==> config.mk <==
export PLATFORM = asap7
export DESIGN_NAME = student_fir_sample_fifo
export DESIGN_NICKNAME = d
export VERILOG_FILES = /design/src/rtl/tlul_pkg.sv /design/src/rtl/student_fir_sample_fifo.sv
export SDC_FILE = /design/constraint.sdc
export NUM_CORES = 1
export LEC_CHECK = 0
export BUFFER_PORTS_ARGS = -buffer_cell BUFx2_ASAP7_75t_R
export CORE_MARGIN = 1.2
export CORE_UTILIZATION = 57
export CORNER = TC
export CTS_CLUSTER_DIAMETER = 25
export DETAILED_ROUTE_END_ITERATION = 10
export PLACE_DENSITY = 0.92
export REMOVE_ABC_BUFFERS = 1
export SYNTH_ARGS = -nofsm -noshare
export SYNTH_HDL_FRONTEND = slang
export SYNTH_SLANG_ARGS = --single-unit
==> constraint.sdc <==
# times in ps, capacitances in fF
create_clock -name clk_i -period 450 [get_ports clk_i]
set_input_delay 22.5 -clock clk_i [delete_from_list [all_inputs] [get_ports clk_i]]
set_output_delay 22.5 -clock clk_i [all_outputs]
set_load 10 [all_outputs]
==> src/rtl/tlul_pkg.sv <==
// Minimal TL-UL channel types and opcodes shared by the mux and its device ports.
package tlul_pkg;

  localparam logic [2:0] PutFullData    = 3'h0;
  localparam logic [2:0] PutPartialData = 3'h1;
  localparam logic [2:0] Get            = 3'h4;
  localparam logic [2:0] AccessAck      = 3'h0;
  localparam logic [2:0] AccessAckData  = 3'h1;

  typedef struct packed {
    logic        a_valid;
    logic [2:0]  a_opcode;
    logic [2:0]  a_param;
    logic [1:0]  a_size;
    logic [7:0]  a_source;
    logic [31:0] a_address;
    logic [3:0]  a_mask;
    logic [31:0] a_data;
    logic        d_ready;
  } tl_h2d_t;

  typedef struct packed {
    logic        d_valid;
    logic [2:0]  d_opcode;
    logic [2:0]  d_param;
    logic [1:0]  d_size;
    logic [7:0]  d_source;
    logic        d_sink;
    logic [31:0] d_data;
    logic        d_error;
    logic        a_ready;
  } tl_d2h_t;

endpackage

==> src/rtl/student_fir_sample_fifo.sv <==
// TL-UL sample FIFO feeding the FIR core: software pushes via DATA, the core
// drains over valid/ready. Fill level and sticky overflow are visible in STATUS.
module student_fir_sample_fifo
  import tlul_pkg::*;
#(
  parameter int DW    = 16,
  parameter int DEPTH = 8
) (
  input  logic          clk_i,
  input  logic          rst_ni,
  input  tl_h2d_t       tl_i,
  output tl_d2h_t       tl_o,
  output logic [DW-1:0] sample_o,
  output logic          valid_o,
  input  logic          ready_i
);

  localparam int PW = $clog2(DEPTH);
  localparam int LW = PW + 1;

  logic                      rst_q;
  logic [DEPTH-1:0][DW-1:0]  mem_q;
  logic [PW-1:0]             wptr_q, wptr_d, rptr_q, rptr_d;
  logic [LW-1:0]             level_q, level_d;
  logic                      en_q, en_d, ovf_q, ovf_d;
  logic                      d_valid_q, d_error_q;
  logic [2:0]                d_opcode_q;
  logic [1:0]                d_size_q;
  logic [7:0]                d_source_q;
  logic [31:0]               d_data_q;

  logic        a_ready, accept, op_wr, op_rd, req_err;
  logic        push, push_ok, pop, ctrl_wr, flush, empty, full;
  logic [1:0]  reg_sel;
  logic [31:0] rdata;

  assign a_ready = rst_q && !d_valid_q;
  assign accept  = tl_i.a_valid && a_ready;
  assign reg_sel = tl_i.a_address[3:2];
  assign op_wr   = (tl_i.a_opcode == PutFullData) || (tl_i.a_opcode == PutPartialData);
  assign op_rd   = (tl_i.a_opcode == Get);
  assign req_err = !(op_wr || op_rd) || (reg_sel == 2'd3);
  assign push    = accept && !req_err && op_wr && (reg_sel == 2'd0);
  assign ctrl_wr = accept && !req_err && op_wr && (reg_sel == 2'd2);
  assign flush   = ctrl_wr && tl_i.a_data[1];

  assign empty    = (level_q == '0);
  assign full     = (level_q == LW'(DEPTH));
  assign valid_o  = en_q && !empty;
  assign sample_o = empty ? '0 : mem_q[rptr_q];
  assign pop      = valid_o && ready_i;
  // A pop on the same edge frees the slot, so a push into a full FIFO still lands.
  assign push_ok  = push && (!full || pop);

  logic unused_bits;
  assign unused_bits = ^{tl_i.a_param, tl_i.a_mask, tl_i.a_address, tl_i.a_data};

  always_comb begin
    rdata = '0;
    case (reg_sel)
      2'd0: rdata = 32'(sample_o);
      2'd1: begin
        rdata[6:0] = 7'(level_q);
        rdata[8]   = empty;
        rdata[9]   = full;
        rdata[16]  = ovf_q;
      end
      2'd2:    rdata[0] = en_q;
      default: rdata = '0;
    endcase
  end

  always_comb begin
    wptr_d  = wptr_q;
    rptr_d  = rptr_q;
    level_d = level_q;
    ovf_d   = ovf_q;
    en_d    = en_q;
    if (flush) begin
      wptr_d  = '0;
      rptr_d  = '0;
      level_d = '0;
    end else begin
      if (push_ok) wptr_d = wptr_q + PW'(1);
      if (pop)     rptr_d = rptr_q + PW'(1);
      level_d = level_q + LW'(push_ok) - LW'(pop);
    end
    if (push && full && !pop)              ovf_d = 1'b1;
    else if (ctrl_wr && tl_i.a_data[2])    ovf_d = 1'b0;
    if (ctrl_wr) en_d = tl_i.a_data[0];
  end

  always_ff @(posedge clk_i) begin
    if (!rst_ni) begin
      rst_q      <= 1'b0;
      mem_q      <= '0;
      wptr_q     <= '0;
      rptr_q     <= '0;
      level_q    <= '0;
      en_q       <= 1'b0;
      ovf_q      <= 1'b0;
      d_valid_q  <= 1'b0;
      d_error_q  <= 1'b0;
      d_opcode_q <= '0;
      d_size_q   <= '0;
      d_source_q <= '0;
      d_data_q   <= '0;
    end else begin
      rst_q   <= 1'b1;
      wptr_q  <= wptr_d;
      rptr_q  <= rptr_d;
      level_q <= level_d;
      en_q    <= en_d;
      ovf_q   <= ovf_d;
      if (push_ok) mem_q[wptr_q] <= tl_i.a_data[DW-1:0];
      // Response fields are captured at acceptance and held until d_ready.
      if (accept) begin
        d_valid_q  <= 1'b1;
        d_opcode_q <= op_rd ? AccessAckData : AccessAck;
        d_size_q   <= tl_i.a_size;
        d_source_q <= tl_i.a_source;
        d_error_q  <= req_err;
        d_data_q   <= (op_rd && !req_err) ? rdata : '0;
      end else if (tl_i.d_ready) begin
        d_valid_q <= 1'b0;
      end
    end
  end

  always_comb begin
    tl_o          = '0;
    tl_o.d_valid  = d_valid_q;
    tl_o.d_opcode = d_opcode_q;
    tl_o.d_size   = d_size_q;
    tl_o.d_source = d_source_q;
    tl_o.d_data   = d_data_q;
    tl_o.d_error  = d_error_q;
    tl_o.a_ready  = a_ready;
  end

endmodule

==> results.sh, run 1 <==
export IMPL_leak_pwr_nw=140
export IMPL_clk_insertion_delay_late_ps=86
export IMPL_hold_violations=0
export IMPL_hp_start="tl_i[83]"
export IMPL_timing_critical_path_required_ps=428
export IMPL_status="finished, final reports clean"
export IMPL_final_setup_worst_slack_ps=34.0
export IMPL_area_growth_synth_to_final_pct=9.91
export IMPL_globalplace_congestion=0.552
export IMPL_worst_r2r_endpoint="mem_q[97]"
export IMPL_overflow_left_after_global_routing=0
export IMPL_grt_busiest_layer="M2"
export IMPL_grt_util_m2=0.245
export IMPL_postSynthRegisterBits=171
export IMPL_first_drt_iteration_drcs=262
export IMPL_cts_path_max_buffers=2
export IMPL_post_cts_resized=0
export IMPL_maxCapViolations=0
export IMPL_period_minus_slack_ps=416
export IMPL_post_synth_cell_area_avg_sq_um=0.131
export IMPL_asyncSetResetFlopFracSynth=0
export IMPL_numCtsBuffers=17
export IMPL_worst_pin_slew_ps=178
export IMPL_final_cell_count_no_fill=1140
export IMPL_numClockSinks=171
export IMPL_max_vdd_ir_drop_uv=2700
export IMPL_design_die_area_sq_um=291
export IMPL_place_inst=1057
export IMPL_crit_reg2reg_launch="level_q[1]"
export IMPL_grt_start_max_net_pins=81
export IMPL_final_layout_size_suffix_gt1_frac=0.439
export IMPL_number_of_post_cts_setup_repair_buffers=0
export IMPL_crit_type="flop to primary output"
export IMPL_number_of_max_slew_violations_in_the_final_report=0
export IMPL_port_buffers=83
export IMPL_clock_tree_from_tritoncts="built"
export IMPL_yosysWarnings=1
export IMPL_timing_critical_path_fanout_max=18
export IMPL_cp_arrival_ps=393
export IMPL_gr_usage_all_layers=0.103
export IMPL_via_count_of_the_first_global_routing_pass=7917
export IMPL_hold_worst_slack_ps=5.22
export IMPL_cts_root_buffer_cell="BUFx4"
export IMPL_timing_fmax_ghz=2.40
export IMPL_critical_path_endpoint_type="primary output"
export IMPL_final_cell_mix="OA211x2, DFFHQNx1, NAND2x1, BUFx2, INVx1"
export IMPL_drc_violation_count_after_routing=0
export IMPL_synth_distinct_cells=36
export IMPL_design_final_nets=1111
export IMPL_final_design_area_excluding_fillers_sq_um=134
export IMPL_first_pass_iters=4
export IMPL_synthesis_area_sq_um=122
export IMPL_totalNegativeSetupSlack_ps=0
export IMPL_die_height_um=17.1
export IMPL_route_detailed_wl_per_inst_um=2.16
export IMPL_worst_setup_hold_path_clk_slew_ps=18
export IMPL_initial_core_util=0.586
export IMPL_synth_ff_type="DFFHQNx1"
export IMPL_whs_endpoint="d_error_q"
export IMPL_finalCritPeriodShare=0.924
export IMPL_die_width_um=17.1
export IMPL_grt_first_pass_wirelength_um=3910
export IMPL_dpl_cell_area_sq_um=124
export IMPL_whs_path_depth=5
export IMPL_cts_htree_levels=4
export IMPL_finalWirelength_um=2470
export IMPL_synth_cells=934
export IMPL_placeableCoreArea_sq_um=209
export IMPL_antenna_cells=0
export IMPL_pwr_density_cell_mw_per_mm2=7080
export IMPL_cts_hold_repair_buffers=51
export IMPL_regToRegSetupSlack_ps=76
export IMPL_grtUsagem3=0.204
export IMPL_placement_rows=53
export IMPL_worst_clock_skew_ps=5.41
export IMPL_detail_route_vias_per_cell=7.72
export IMPL_register_to_register_path_depth=5
export IMPL_post_dp_hpwl_um=1480
export IMPL_grt_setup_unrepaired="false"
export IMPL_routed_via_count=8806
export IMPL_dp_slack_ps=87.5
export IMPL_relSlewSlack=0.444
export IMPL_fillerInstances=953
export IMPL_final_setup_viol_count=0
export IMPL_io_pins=158
export IMPL_worst_hold_class="input pin to flop"
export IMPL_grt_m4_usage=0.0319
export IMPL_antenna_left=0
export IMPL_start_kind="flop"
export IMPL_yosysSeqAreaShare=0.408
[registers in the layout, summed over array words and instances (netlist names), 2 cells and up]
signal and cells:
wptr_q 3, d_data_q 17, d_size_q 2, rptr_q 3
mem_q 128, d_source_q 8, level_q 4
[cells in the mapped netlist (7+ instances only)]
master,instances,area share
OR3x1,17,0.012
OAI21x1,12,0.011
AND3x1,17,0.012
BUFx3,7,0.0050
OA211x2,170,0.16
BUFx2,75,0.045
AND4x1,7,0.0058
NAND2x1,163,0.12
DFFHQNx1,171,0.41
INVx1,76,0.027
OR5x1,7,0.0067
AND2x2,47,0.034
AO21x1,41,0.029
BUFx6f,11,0.013
OR2x2,20,0.014
AOI22x1,12,0.014
OA21x2,23,0.019
OR4x1,8,0.0067
[routing by layer]
layer	up-vias	wire length, um
M3	621	1200
M1	3362	-
M7	-	0
M6	0	0
M4	60	339
M2	4763	875
M5	0	51
[worst max-delay path, cell delays in order, from the launching register on]
cell      delay, ps
DFFHQNx1         55
INVx1            62
OA211x2          76
OR3x1            30
OA21x2           21
AND2x2           20
BUFx2            36
[through the flow]
stage | power [W] | util
3_3_place_gp | 0.000526 | 0.596
5_1_grt | 0.000967 | 0.645
4_1_cts | 0.000953 | 0.645
6_report | 0.000952 | 0.645
3_5_place_dp | 0.000526 | 0.596
2_1_floorplan | 0.000505 | -
[cells by family (layout without fill, tap and decap cells)]
group,Yosys count,in the layout,synth area share
flops,171,171,0.408
fa+ha+maj,1,1,0.00167
other cells,1,21,0.000358
xor+xnor,5,5,0.00655
buf+inv,179,259,0.106
compound gates,275,275,0.255
simple gates,302,302,0.223
[worst max path at each step]
stage / to / from / slack, ps / depth (start not counted)
finish: sample_o[4] / rptr_q[1] / 34 / 6
global route: sample_o[13] / rptr_q[1] / 21 / 6
CTS: sample_o[4] / rptr_q[1] / 38 / 6
detailed placement: mem_q[74] / level_q[1] / 87 / 5
global placement: mem_q[76] / level_q[1] / 90 / 5
floorplan: sample_o[12] / rptr_q[0] / -183 / 5
[power breakdown]
group	internal [W]	switching, W	total [W]
Combinational	0.0000194	0.0000436	0.0000630
Sequential	0.000454	0.00000176	0.000456
Clock	0.000245	0.000188	0.000433
[cell type report]
| cell class | count | area, sq um | share of cell area |
|---|---|---|---|
| tap | 106 | 3.09 | 0.0230 |
| sequential | 171 | 49.9 | 0.371 |
| clock inverter | 11 | 1.52 | 0.0113 |
| timing repair buffer | 150 | 11.4 | 0.0845 |
| inverter | 77 | 3.40 | 0.0253 |
| tie | 21 | 0.919 | 0.00683 |
| clock buffer | 21 | 4.88 | 0.0363 |
| multi-input combinational | 583 | 59.4 | 0.442 |
Note: power is estimated with default switching activity, not from simulation.
==> run 2: changes to the inputs <==
Settings changed: CELL_PAD_IN_SITES_DETAIL_PLACEMENT set to 0, CELL_PAD_IN_SITES_GLOBAL_PLACEMENT set to 1, CORE_UTILIZATION 57 to 41, CTS_CLUSTER_SIZE set to 20, PLACE_DENSITY 0.92 to 0.89.
Clock period 450 ps to 330 ps, I/O delays scaled along.
==> results.sh, run 2 (same netlist as run 1, synthesis figures left out) <==
export IMPL_status="finished with violations"
export IMPL_failing_checks="setup timing"
export IMPL_whs_endpoint="mem_q[42]"
export IMPL_numClockSinks=171
export IMPL_globalplace_congestion=0.533
export IMPL_path_delay_family="buffers and inverters"
export IMPL_worst_path_buf_inv=3
export IMPL_port_buffers=83
export IMPL_route_m3_wl_um=1240
export IMPL_cp_slowest_stage_delay_ps=62
export IMPL_die_width_um=19.7
export IMPL_fillerInstances=1444
export IMPL_hp_start="tl_i[11]"
export IMPL_antenna_cells=0
export IMPL_cp_cell_sequence="BUFx12f, BUFx16f, NAND2x2, OA211x2, OR3x1, OA21x2, AND2x4, BUFx12f"
export IMPL_grt_setup_unrepaired="true"
export IMPL_crit_type="flop to primary output"
export IMPL_totalNegativeSetupSlack_ps=-408
export IMPL_placeableCoreArea_sq_um=293
export IMPL_cts_htree_levels=4
export IMPL_io_pins=158
export IMPL_leak_pwr_nw=162
export IMPL_first_drt_iteration_drcs=284
export IMPL_via_count_of_the_first_global_routing_pass=7867
export IMPL_worst_r2r_endpoint="level_q[2]"
export IMPL_timing_critical_path_required_ps=314
export IMPL_cp_arrival_ps=343
export IMPL_multi_input_gate_area_in_the_final_layout_sq_um=60.2
export IMPL_final_setup_viol_count=16
export IMPL_design_die_area_sq_um=387
export IMPL_relSlewSlack=0.457
export IMPL_first_pass_iters=4
export IMPL_placement_rows=63
export IMPL_worst_clock_skew_ps=10.8
export IMPL_sequential_cell_area_sq_um=49.9
export IMPL_post_dp_hpwl_um=1560
export IMPL_final_cell_mix="OA211x2, DFFHQNx1, NAND2x1, BUFx2, INVx1"
export IMPL_final_setup_worst_slack_ps=-29.4
export IMPL_initial_core_util=0.418
export IMPL_hold_worst_slack_ps=1.88
export IMPL_largest_register="mem_q"
export IMPL_regToRegSetupSlack_ps=10
export IMPL_finalCritPeriodShare=1.09
export IMPL_worst_hold_class="input pin to flop"
export IMPL_period_minus_slack_ps=359
export IMPL_numCtsBuffers=17
export IMPL_timing_critical_path_fanout_max=8
export IMPL_start_kind="flop"
export IMPL_critical_path_most_common_cell="BUFx12f"
export IMPL_grt_start_max_net_pins=98
export IMPL_timing_fmax_ghz=2.78
export IMPL_cts_path_max_buffers=2
export IMPL_antenna_left=0
export IMPL_detail_route_vias_per_cell=7.45
export IMPL_cts_root_buffer_cell="BUFx4"
export IMPL_clock_tree_from_tritoncts="built"
export IMPL_max_vdd_ir_drop_uv=3580
export IMPL_largest_register_ff_count=128
export IMPL_drc_violation_count_after_routing=0
export IMPL_cp_slowest_cell="DFFHQNx2"
export IMPL_routed_via_count=9000
export IMPL_maxCapViolations=0
export IMPL_wl_m2_um=1060
export IMPL_final_layout_size_suffix_gt1_frac=0.470
export IMPL_overflow_left_after_global_routing=0
export IMPL_worst_pin_slew_ps=174
export IMPL_clk_insertion_delay_late_ps=90
export IMPL_final_core_util=0.489
export IMPL_design_final_nets=1159
export IMPL_whs_path_depth=4
export IMPL_hold_violations=0
export IMPL_reg_largest_list="mem_q x128, d_data_q x17, d_source_q x8"
export IMPL_gr_usage_all_layers=0.0818
export IMPL_routed_wl_m4_um=291
export IMPL_worst_setup_hold_path_clk_slew_ps=20
export IMPL_route_detailed_wl_per_inst_um=2.19
export IMPL_number_of_max_slew_violations_in_the_final_report=0
export IMPL_grt_first_pass_wirelength_um=4090
export IMPL_die_height_um=19.7
export IMPL_grt_util_m2=0.202
export IMPL_register_to_register_path_depth=8
export IMPL_finalWirelength_um=2650
export IMPL_area_growth_synth_to_final_pct=17.1
export IMPL_grtUsagem3=0.157
export IMPL_grt_busiest_layer="M2"
export IMPL_grt_m4_usage=0.0231
export IMPL_crit_reg2reg_launch="d_valid_q"
export IMPL_critical_path_endpoint_type="primary output"
export IMPL_pwr_density_cell_mw_per_mm2=8860
## run 2: changes by cell type in the layout (fill, tap and decap cells not counted), moves of 3 or more
cell,previous run,this run
AND2x2,47,38
AND2x4,0,9
BUFx12f,0,12
BUFx3,14,27
BUFx6f,3,21
INVx5,3,6
NAND2x1,163,159
NAND2x2,1,5
## run 2: timing repair
item	CTS	global route
endpoints found under the hold margin	152	15
setup endpoints to repair	16	16
pin swaps	3	3
setup buffers	2	0
gates resized for setup	94	2
cloned	6	0
hold buffers	65	2
## run 2: worst max path at each step
stage	from	slack, ps	cells after the start	endpoint
6_report	rptr_q[0]	-29	8	sample_o[7]
3_5_place_dp	tl_i[84]	6	9	level_q[2]
5_1_grt	rptr_q[0]	-40	8	sample_o[7]
3_3_place_gp	tl_i[84]	10	9	level_q[2]
4_1_cts	rptr_q[0]	-26	8	sample_o[12]
2_1_floorplan	rptr_q[0]	-297	5	sample_o[12]
## run 2: area by class of cell
type,count,area share
flip-flops and latches,171,0.348
clock buffers,20,0.0301
well taps,126,0.0256
clock inverters,12,0.0114
tie cells,21,0.00641
inverters,77,0.0240
multi-input cells,583,0.420
repair buffers,198,0.134
## run 2: routing by layer
metal,up-vias,part of all wire
M7,-,0
M4,58,0.11
M5,0,0.020
M1,3458,-
M2,4902,0.40
M3,582,0.47
M6,0,0
## run 2: metrics by stage
stage	worst slack (ps)	total power, W	cells	cell area (sq um)
floorplan	-297	0.000689	852	114
global placement	9.75	0.000720	1101	128
detailed placement	6.26	0.000720	1101	128
CTS	-25.5	0.00127	1206	143
global route	-40.0	0.00129	1208	143
finish	-29.4	0.00127	1208	143
## run 2: worst reg2reg max path, delay by kind of cell (launching register included)
| family | cells | stage delay (ps) |
|---|---|---|
| xor+xnor | 2 | 68 |
| buf+inv | 1 | 13 |
| fa+ha+maj | 1 | 22 |
| flops | 1 | 62 |
| simple gates | 3 | 123 |
| compound gates | 1 | 20 |
## run 2: power breakdown
group           total, W  switching (W)  internal (W)
clock           0.000558       0.000261      0.000297
combinational  0.0000921      0.0000616     0.0000304
sequential      0.000620     0.00000212      0.000618
total            0.00127       0.000324      0.000945
